[config.mk]
export PLATFORM = asap7
export DESIGN_NAME = serial_adder
export DESIGN_NICKNAME = d
export VERILOG_FILES = /design/src/rtl/serial_adder_pkg.sv /design/src/rtl/serial_adder_fa_cell.sv /design/src/rtl/serial_adder.sv
export SDC_FILE = /design/constraint.sdc
export NUM_CORES = 1
export LEC_CHECK = 0
export BUFFER_PORTS_ARGS = -buffer_cell BUFx2_ASAP7_75t_R
export CAP_MARGIN = 20
export CORE_UTILIZATION = 55
export CORNER = TC
export DETAILED_ROUTE_END_ITERATION = 7
export PLACE_DENSITY = 0.78
export SLEW_MARGIN = 20
export SYNTH_ARGS = -nofsm -noshare
export SYNTH_HDL_FRONTEND = slang
export SYNTH_SLANG_ARGS = --single-unit
[constraint.sdc]
# times in ps, capacitances in fF
create_clock -name clk -period 330 [get_ports clk]
set_input_delay 82.5 -clock clk [delete_from_list [all_inputs] [get_ports clk]]
set_output_delay 82.5 -clock clk [all_outputs]
set_load 5 [all_outputs]
[src/rtl/serial_adder_pkg.sv]
// Shared definitions for serial_adder: FSM state type, digit-count helper and
// the configuration check used at elaboration.
package serial_adder_pkg;

    typedef enum logic [1:0] {
        IDLE,
        RUN,
        DONE
    } state_t;

    function automatic int unsigned ndig(input int unsigned width, input int unsigned digit);
        return width / digit;
    endfunction

    function automatic bit cfg_ok(input int unsigned width, input int unsigned digit);
        return (width >= 2) && (digit != 0) && ((width % digit) == 0);
    endfunction

endpackage

[src/rtl/serial_adder_fa_cell.sv]
// One-bit full adder; chained DIGIT times inside serial_adder.
module fa_cell (
    input  logic A,
    input  logic B,
    input  logic Ci,
    output logic S,
    output logic Co
);

    logic w_p;

    assign w_p = A ^ B;
    assign S   = w_p ^ Ci;
    assign Co  = (A & B) | (Ci & w_p);

endmodule

[src/rtl/serial_adder.sv]
// Digit-serial adder/subtractor, DIGIT bits per clock, LSB digit first.
// Define SERIAL_ADDER_OVF_EN to add the registered signed-overflow output OVF.
module serial_adder
    import serial_adder_pkg::*;
#(
    parameter int unsigned WIDTH = 8,
    parameter int unsigned DIGIT = 1
) (
    input  logic             clk,
    input  logic             rst,
    input  logic             start,
    input  logic             SUB,
    input  logic [WIDTH-1:0] A,
    input  logic [WIDTH-1:0] B,
    input  logic             Ci,
    output logic             busy,
    output logic             done,
    output logic [WIDTH-1:0] S,
    output logic             Co
`ifdef SERIAL_ADDER_OVF_EN
   ,output logic             OVF
`endif
);

    localparam int unsigned NDIG = ndig(WIDTH, DIGIT);
    localparam int unsigned CW   = (NDIG > 1) ? $clog2(NDIG) : 1;

    if (!cfg_ok(WIDTH, DIGIT)) begin : g_cfg_err
        $error("serial_adder: WIDTH must be >= 2 and a multiple of DIGIT");
    end

    state_t           r_state;
    state_t           w_state_next;
    logic [WIDTH-1:0] r_a;
    logic [WIDTH-1:0] r_b;
    logic [WIDTH-1:0] r_sum;
    logic [WIDTH-1:0] r_s;
    logic             r_carry;
    logic             r_co;
    logic [CW-1:0]    r_cnt;
    logic [DIGIT:0]   w_c;
    logic [DIGIT-1:0] w_dig;
    logic [WIDTH-1:0] w_sum_next;
    logic             w_accept;
    logic             w_last;
`ifdef SERIAL_ADDER_OVF_EN
    logic             r_ovf;
`endif

    assign w_c[0] = r_carry;

    for (genvar gi = 0; gi < DIGIT; gi++) begin : g_ripple
        fa_cell u_fa (
            .A  (r_a[gi]),
            .B  (r_b[gi]),
            .Ci (w_c[gi]),
            .S  (w_dig[gi]),
            .Co (w_c[gi+1])
        );
    end

    // New digit enters at the MSB end so the LSB digit lands at bit 0 after NDIG shifts.
    assign w_sum_next = (r_sum >> DIGIT) | (WIDTH'(w_dig) << (WIDTH - DIGIT));
    assign w_accept   = ((r_state == IDLE) || (r_state == DONE)) && start;
    assign w_last     = (r_cnt == CW'(NDIG - 1));

    always_ff @(posedge clk or posedge rst) begin
        if (rst) begin
            r_state <= IDLE;
        end else begin
            r_state <= w_state_next;
        end
    end

    always_comb begin
        w_state_next = r_state;
        case (r_state)
            IDLE:    if (start) w_state_next = RUN;
            RUN:     if (w_last) w_state_next = DONE;
            DONE:    w_state_next = start ? RUN : IDLE;
            default: w_state_next = IDLE;
        endcase
    end

    always_ff @(posedge clk or posedge rst) begin
        if (rst) begin
            r_a     <= '0;
            r_b     <= '0;
            r_sum   <= '0;
            r_s     <= '0;
            r_carry <= 1'b0;
            r_co    <= 1'b0;
            r_cnt   <= '0;
`ifdef SERIAL_ADDER_OVF_EN
            r_ovf   <= 1'b0;
`endif
        end else if (w_accept) begin
            r_a     <= A;
            r_b     <= SUB ? ~B : B;
            r_carry <= SUB ? 1'b1 : Ci;
            r_cnt   <= '0;
        end else if (r_state == RUN) begin
            r_a     <= r_a >> DIGIT;
            r_b     <= r_b >> DIGIT;
            r_sum   <= w_sum_next;
            r_carry <= w_c[DIGIT];
            r_cnt   <= r_cnt + CW'(1);
            if (w_last) begin
                r_s   <= w_sum_next;
                r_co  <= w_c[DIGIT];
`ifdef SERIAL_ADDER_OVF_EN
                r_ovf <= w_c[DIGIT] ^ w_c[DIGIT-1];
`endif
            end
        end
    end

    assign busy = (r_state == RUN);
    assign done = (r_state == DONE);
    assign S    = r_s;
    assign Co   = r_co;
`ifdef SERIAL_ADDER_OVF_EN
    assign OVF  = r_ovf;
`endif

endmodule

==> flow_metrics.tcl, run 1 <==
set metrics [dict create \
    status "finished clean" \
    ys_seq_area_share_pct 47.1 \
    rows 27 \
    grtUsageTotal_pct 6.93 \
    ys_ff_latch 38 \
    synth_area_per_cell_um2 0.155 \
    die_area_um2 89.4 \
    die_x_um 9.46 \
    finalPower_mw 0.729 \
    min_path_type "input port to register" \
    wl_per_cell_um 1.51 \
    synth.distinct_cells 31 \
    vias 2016 \
    m3WireLength_um 233 \
    route.detailed.drc 0 \
    path_cells "BUFx4f, AND2x2, BUFx2" \
    max_slew_margin_pct 65.8 \
    cts_tree "built" \
    drtIter0Drc 80 \
    grt_overflow_total 0 \
    cts_buffers 5 \
    synth.cell_area_um2 30.6 \
    tns_ps 0 \
    grt_pass1_vias 1818 \
    arrival_ps 236 \
    start_util_pct 56.7 \
    max-cap-violations 0 \
    stdcell_count 320 \
    ios 32 \
    cts_hold_buf 0 \
    r2r-end "S[1]" \
    path_max_fanout 27 \
    fmax_mhz 3140 \
    yosys_warnings 1 \
    fp.coreArea_um2 53.9 \
    dr.pass1.iters 3 \
    stdcell_area_um2 36.2 \
    peakVddDrop_uv 4330 \
    hpwl_um 346 \
    synth_area_leaders "DFFASRHQNx1 (47%), AO31x2 (8.4%), AOI21x1 (6.5%)" \
    rr_worst_depth 3 \
    htreeDepth 2 \
    layout_common_cells "DFFASRHQNx1 (38), TIEHIx1 (38), BUFx2 (36), INVx1 (31), AOI21x1 (17)" \
    clkLatencyLatePin_ps 53 \
    m2Wirelength_um 186 \
    syn_inst 197 \
    finalNetCount 287 \
    r2r-start "r_state[0]" \
    min_from "A[7]" \
    slew_violations 0 \
    finalHoldViolCount 0 \
    rsz0062_at_grt "no" \
    fill_cells 295 \
    synth.largest_area_cell "DFFASRHQNx1" \
    clockBufferDepth 2 \
    worst_pin_slew_ps 109 \
    crit_required_ps 248 \
    hold_depth 2 \
    area_growth_pct 18.2 \
    grt_pass1_wl_um 793 \
    drive_above_1_share_pct 27.4 \
    viasPerCell 6.30 \
    clkSinkCount 38 \
    drtAntennaViolNets 0 \
    route.m4.wl_um 45 \
    postPlaceCellArea_um2 35.2 \
    cts-root-buf "BUFx2" \
    wirelength_um 484 \
    powerDensity_nw_per_um2 20200 \
    critPathMaxStageDelay_ps 79 \
    post-place-cells 311 \
    port_buffers 31 \
    fin_crit_sh_pct 96.6 \
    diodes 0 \
    clkTransAtPathRegs_ps 35 \
    p_leak_nw 22.0 \
    critPathKind "register to primary output" \
    finClkSkew_ps 5.23 \
    crit_slowest_cell "DFFASRHQNx1" \
    gp_congestion 0.530 \
    crit_path_end_kind "primary output" \
    holdPathEnd "r_a[7]" \
    synth_top_cell_area_share_pct 47.1 \
    setup_viol 0 \
    min_period_ps 319 \
    grt_max_degree 39 \
    r2r_slack_ps 70 \
    die_h_um 9.46 \
    worstSetupStartpointType "register" \
]
worst max-delay path: cells and delay by family, from the launching register on:
family / cells / cell delay [ps]
DFF: 1 / 79
buffers and inverters: 2 / 70
and+or+nand+nor: 1 / 31
cell usage after synthesis:
cell         number
NOR2x1            7
TIEHIx1           1
BUFx6f            4
FAx1              1
OR4x1             1
AND3x1           16
INVx1            31
AOI21x1          17
BUFx2             7
XOR2x2            1
BUFx3             4
OR3x1            11
DFFASRHQNx1      38
AO221x1           5
NAND2x2           1
INVx5             1
OA21x2            1
AND2x2            1
AND4x1            9
INVx2             1
INVx4             1
NOR3x1            1
NAND2x1           1
AND5x1            1
AO21x1           12
AO31x2           11
AO32x1            2
OAI21x1           1
OA211x2           1
OR5x1             1
XNOR2x2           7
through the flow:
stage | utilization (%) | setup slack, ps | hold WS [ps]
after CTS | 67.0 | 6.36 | 46.4
final | 67.0 | 11.2 | 46.8
after global placement | 65.3 | 50.6 | 58.2
after floorplan | - | 85.7 | 55.6
after global routing | 67.0 | 2.01 | 43.1
after detailed placement | 65.3 | 46.1 | 58.4
power breakdown:
part           switching, mW  internal, mW  leakage [nW]
combinational          0.204         0.165          14.2
sequential            0.0429         0.232          6.80
clock                 0.0457        0.0396         0.989
flip-flops by register name (all words and copies together), names as in the netlist:
register  cells
Co            1
r_sum         7
S             8
r_b           8
r_a           8
r_cnt         3
r_state       2
r_carry       1
final cells by class:
class	count	area, um2	share of cell area, %
Sequential cell	38	14.4	39.8
Multi-Input combinational cell	109	13.1	36.2
Timing Repair Buffer	39	2.99	8.27
Tie cell	38	1.66	4.60
Inverter	34	1.60	4.44
Tap cell	54	1.57	4.35
Clock buffer	7	0.744	2.06
Clock inverter	1	0.0875	0.242
routing by layer:
| layer | share of wire [%] | GRT usage, % | vias up |
|---|---|---|---|
| M1 | - | - | 766 |
| M2 | 38 | 15.8 | 1104 |
| M3 | 48 | 13.2 | 125 |
| M4 | 9.3 | 2.73 | 21 |
| M5 | 3.9 | 2.32 | 0 |
| M6 | 0 | 0 | 0 |
| M7 | 0 | 0 | - |
cells by family after synthesis:
kind of cell	synth area share [%]
AO/OA/AOI/OAI	22.5
AND/OR/NAND/NOR	15.4
buffers and inverters	9.96
flip-flops	47.1
XOR/XNOR	4.19
adder cells (fa/ha/maj)	0.667
other	0.143
what timing repair did:
item	in CTS	in global routing
setup buffers	1	0
resized for setup	0	1
setup endpoints to repair	2	1
how the worst max path moves through the flow:
| stage | start | endpoint | slack, ps | depth (start not counted) |
|---|---|---|---|---|
| floorplan | r_state[1] | done | 86 | 3 |
| global placement | r_state[1] | Co | 51 | 3 |
| detailed placement | r_state[1] | S[1] | 46 | 3 |
| CTS | r_state[0] | done | 6 | 3 |
| global route | r_state[0] | done | 2 | 3 |
| finish | r_state[0] | done | 11 | 3 |
(Power assumes the default switching activity.)
==> run 2: changes to the inputs <==
- CORE_UTILIZATION: 55 -> 60
- PLACE_DENSITY: 0.78 -> 0.84
==> flow_metrics.tcl, run 2 (synthesis gave the netlist of run 1 again) <==
set metrics [dict create \
    status "finished clean" \
    grtUsageTotal_pct 7.48 \
    route.detailed.drc 0 \
    post_cts_resized 0 \
    path_max_fanout 9 \
    max-cap-violations 0 \
    grt_pass1_wl_um 818 \
    setup.worst_path.end "busy" \
    layout_common_cells "DFFASRHQNx1 (38), TIEHIx1 (38), BUFx2 (36), INVx1 (31), AOI21x1 (17)" \
    highest_layer "M5" \
    ff_latch_area_um2 14.4 \
    m2Wirelength_um 178 \
    dr.pass1.iters 2 \
    powerDensity_nw_per_um2 20300 \
    die_x_um 9.14 \
    clkSinkCount 38 \
    grt_overflow_total 0 \
    route.m4.wl_um 48 \
    viasPerCell 6.24 \
    fmax_mhz 3180 \
    finalNetCount 289 \
    wl_per_cell_um 1.55 \
    htreeDepth 2 \
    drtAntennaViolNets 0 \
    clkTransAtPathRegs_ps 35 \
    cts_hold_buf 0 \
    min_path_type "input port to register" \
    diodes 0 \
    hpwl_um 358 \
    drive_above_1_share_pct 28.0 \
    wirelength_um 495 \
    die_area_um2 83.5 \
    clkLatencyLatePin_ps 52 \
    r2r_slack_ps 44 \
    gp_congestion 0.525 \
    finClkSkew_ps 4.23 \
    cts_tree "built" \
    crit_family "flip-flops" \
    crit_buf_inv 3 \
    start_util_pct 61.6 \
    die_h_um 9.14 \
    grt_max_degree 39 \
    grt_pass1_vias 1842 \
    critPathKind "register to primary output" \
    setup_viol 0 \
    max_slew_margin_pct 65.2 \
    crit_path_end_kind "primary output" \
    r2r-start "r_state[0]" \
    cts_buffers 5 \
    startpoint "r_state[0]" \
    cp.depth 4 \
    p_leak_nw 22.1 \
    vias 1996 \
    min_period_ps 314 \
    path_cells "INVx4, NAND2x2, INVx5, BUFx2" \
    critPathMaxStageDelay_ps 84 \
    arrival_ps 232 \
    port_buffers 31 \
    drtIter0Drc 67 \
    clockBufferDepth 2 \
    tns_ps 0 \
    finalHoldViolCount 0 \
    fp.coreArea_um2 49.7 \
    place_ws_ps 43.8 \
    ios 32 \
    worst_pin_slew_ps 111 \
    cts-root-buf "BUFx2" \
    fin_ws_ps 15.6 \
    area_growth_pct 18.5 \
    slew_violations 0 \
    fin_crit_sh_pct 95.3 \
    rows 26 \
    r2r-end "S[1]" \
    rsz0062_at_grt "no" \
    fill_cells 265 \
    crit_slowest_cell "DFFASRHQNx1" \
    multiInputGateArea_um2 13.1 \
    m3WireLength_um 242 \
    worstSetupStartpointType "register" \
    peakVddDrop_uv 4610 \
    rr_worst_depth 4 \
    crit_required_ps 248 \
]
[run 2: final cells by class]
type                       instances  area share (%)
tie                               38            4.59
tap                               52            4.18
timing repair buffer              41            8.65
clock inverter                     1           0.241
multi-input combinational        109            36.1
clock buffer                       7            2.05
sequential                        38            39.7
inverter                          34            4.42
[run 2: worst min path at each step]
| stage | from | end | slack, ps | depth (start not counted) |
|---|---|---|---|---|
| floorplan | r_sum[1] | r_sum[1] | 56 | 1 |
| global placement | r_sum[1] | r_sum[1] | 58 | 1 |
| detailed placement | S[6] | S[6] | 59 | 1 |
| CTS | A[7] | r_a[7] | 46 | 2 |
| global route | A[7] | r_a[7] | 44 | 2 |
| finish | A[7] | r_a[7] | 47 | 2 |
[run 2: per-stage QoR]
step | util [%] | power [mW] | std cells | cell area, um2 | hold WS (ps)
4_1_cts | 72.6 | 0.731 | 318 | 36.1 | 46.3
3_5_place_dp | 70.6 | 0.647 | 308 | 35.1 | 58.6
6_report | 73.0 | 0.735 | 320 | 36.2 | 46.8
5_1_grt | 73.0 | 0.761 | 320 | 36.2 | 44.1
2_1_floorplan | - | 0.608 | 234 | 32.2 | 55.6
3_3_place_gp | 70.6 | 0.642 | 308 | 35.1 | 58.1
[run 2: repair_timing]
| item | 4_1_cts | 5_1_grt |
|---|---|---|
| cloned | 0 | 0 |
| setup endpoints to repair | 2 | 1 |
| setup buffers | 2 | 2 |
[run 2: metal layers]
| metal | track usage, % | vias to the layer above |
|---|---|---|
| M7 | 0 | - |
| M6 | 0 | 0 |
| M5 | 3.25 | 0 |
| M4 | 2.11 | 31 |
| M3 | 14.2 | 129 |
| M2 | 17.2 | 1066 |
| M1 | - | 770 |
[run 2: where the power goes]
group	total, mW	switching, mW	internal [mW]
sequential	0.275	0.0433	0.232
combinational	0.376	0.206	0.169
clock	0.0844	0.0448	0.0396
total	0.735	0.295	0.441
==> run 3: changes to the inputs <==
- CTS_CLUSTER_SIZE: default -> 12
- SYNTH_HIERARCHICAL: default -> 1
- SYNTH_MINIMUM_KEEP_SIZE: default -> 0
==> flow_metrics.tcl, run 3 <==
set metrics [dict create \
    crit_path_end_kind "primary output" \
    powerDensity_nw_per_um2 20200 \
    grt_overflow_total 0 \
    yosys-top-cells-count "DFFASRHQNx1 (38), INVx1 (28), AOI21x1 (16)" \
    ys.flop_type "DFFASRHQNx1" \
    worst_pin_slew_ps 115 \
    finClkSkew_ps 4.95 \
    ios 32 \
    syn_inst 184 \
    drtAntennaViolNets 0 \
    hpwl_um 345 \
    max_slew_margin_pct 64.2 \
    tns_ps 0 \
    finalPower_mw 0.714 \
    grt_max_degree 39 \
    dr.pass1.iters 5 \
    min_period_ps 318 \
    rsz0062_at_grt "no" \
    cts_tree "built" \
    clkLatencyLatePin_ps 52 \
    port_buffers 31 \
    critPathKind "register to primary output" \
    clkTransAtPathRegs_ps 33 \
    rows 25 \
    wirelength_um 464 \
    yosysMostFrequentCell "DFFASRHQNx1" \
    path_cells "BUFx3, AND2x2, BUFx2" \
    grt_pass1_wl_um 778 \
    vias 1890 \
    grt_pass1_vias 1798 \
    fill_cells 226 \
    synth.distinct_cells 31 \
    htreeDepth 2 \
    layout_common_cells "DFFASRHQNx1 (38), TIEHIx1 (38), BUFx2 (38), INVx1 (28), AOI21x1 (16)" \
    synth.largest_area_cell "DFFASRHQNx1" \
    min_path_type "input port to register" \
    start_util_pct 63.3 \
    setup_viol 0 \
    area_growth_pct 18.7 \
    wl_per_cell_um 1.52 \
    die_area_um2 81.8 \
    arrival_ps 235 \
    synth_top_cell_area_share_pct 48.4 \
    drive_above_1_share_pct 29.3 \
    viasPerCell 6.18 \
    gp_congestion 0.505 \
    post-place-cells 297 \
    ys_ff_latch 38 \
    synth.cell_area_um2 29.8 \
    diodes 0 \
    ys_seq_area_share_pct 48.4 \
    peakVddDrop_uv 5440 \
    p_leak_nw 21.3 \
    fin_ws_ps 12.4 \
    path_max_fanout 11 \
    async_flop_share_pct 100 \
    die_x_um 9.04 \
    clockBufferDepth 2 \
    clkSinkCount 38 \
    cts_hold_buf 0 \
    grtUsageTotal_pct 7.55 \
    finalHoldViolCount 0 \
    crit_slowest_cell "DFFASRHQNx1" \
    fin_crit_sh_pct 96.3 \
    status "finished clean" \
    worstSetupStartpointType "register" \
    slew_violations 0 \
    synth_area_leaders "DFFASRHQNx1 (48%), AO31x2 (6.3%), AOI21x1 (6.3%)" \
    fmax_mhz 3150 \
    synth_area_per_cell_um2 0.162 \
    stdcell_count 306 \
    crit_required_ps 248 \
    cts_buffers 5 \
    max-cap-violations 0 \
    fp.coreArea_um2 47.0 \
    finalNetCount 277 \
    route.detailed.drc 0 \
    place_ws_ps 69.8 \
    yosys_warnings 33 \
    drtIter0Drc 51 \
    cts-root-buf "BUFx2" \
    die_h_um 9.04 \
    critPathMaxStageDelay_ps 88 \
]
-- run 3: changes by cell type after synthesis, moves of 2 or more --
cell / previous run / this run
INVx1: 31 / 28
BUFx3: 4 / 2
AOI221x1: 0 / 5
AO31x2: 11 / 8
AND3x1: 16 / 11
AO21x1: 12 / 6
INVx3: 0 / 2
NOR2x1: 7 / 13
OR3x1: 11 / 6
-- run 3: through the flow --
stage	instance area (um2)	util [%]	hold WS, ps
after global placement	34.6	73.6	57.6
after floorplan	31.4	-	55.6
after detailed placement	34.6	73.6	57.9
after global routing	35.3	75.1	43.9
final	35.3	75.1	46.7
after CTS	35.2	74.8	45.6
-- run 3: final timing paths --
| check | from | endpoint | slack, ps | cells past startpoint |
|---|---|---|---|---|
| max reg2reg | r_state[0] | r_a[0] | 68 | 5 |
| min | A[2] | r_a[2] | 47 | 3 |
| min in group asynchronous | rst | S[0] | 61 | 3 |
| max | r_state[0] | done | 12 | 3 |
| min reg2reg | S[5] | S[5] | 56 | 1 |
| max in group asynchronous | rst | r_b[1] | 233 | 3 |
-- run 3: logic make-up after synthesis --
logic type                 Yosys count  synth area share [%]
AOI/OAI and AO/OA                   46                  22.7
buffers and inverters               45                  9.35
and+or+nand+nor                     45                  14.4
DFF                                 38                  48.4
xor gates and xnor gates             8                  4.31
adders and majority gates            1                 0.686
other                                1                 0.147
-- run 3: per-layer routing --
metal / part of all wire (%) / track usage [%] / up-vias / wire length, um
M5: 4.3 / 2.45 / 0 / 20
M7: 0 / 0 / - / 0
M6: 0 / 0 / 0 / 0
M3: 50 / 14.8 / 126 / 233
M4: 12 / 2.71 / 25 / 55
M1: - / - / 723 / -
M2: 33 / 17.2 / 1016 / 154
-- run 3: area by class of cell --
type	count	area, um2	area share, %
timing repair buffer	39	3.02	8.54
sequential	38	14.4	40.8
clock buffer	7	0.510	1.44
clock inverter	1	0.0729	0.206
tap	50	1.46	4.13
tie	38	1.66	4.70
inverter	33	1.66	4.70
multi-input combinational	100	12.5	35.5
-- run 3: where the power goes --
part           internal, mW  total [mW]  switching, mW
logic                 0.156       0.362          0.206
clock network        0.0226      0.0648         0.0423
registers             0.236       0.287         0.0514
-- run 3: worst max-delay path: cells and delay by family, from the launching register on --
kind	cells	cell delay [ps]
flip-flops	1	88
buffers and inverters	2	68
AND/OR/NAND/NOR	1	26
-- run 3: what timing repair did --
item	CTS	global route
setup endpoints to repair	0	1
setup buffers	0	1
resized for setup	0	0
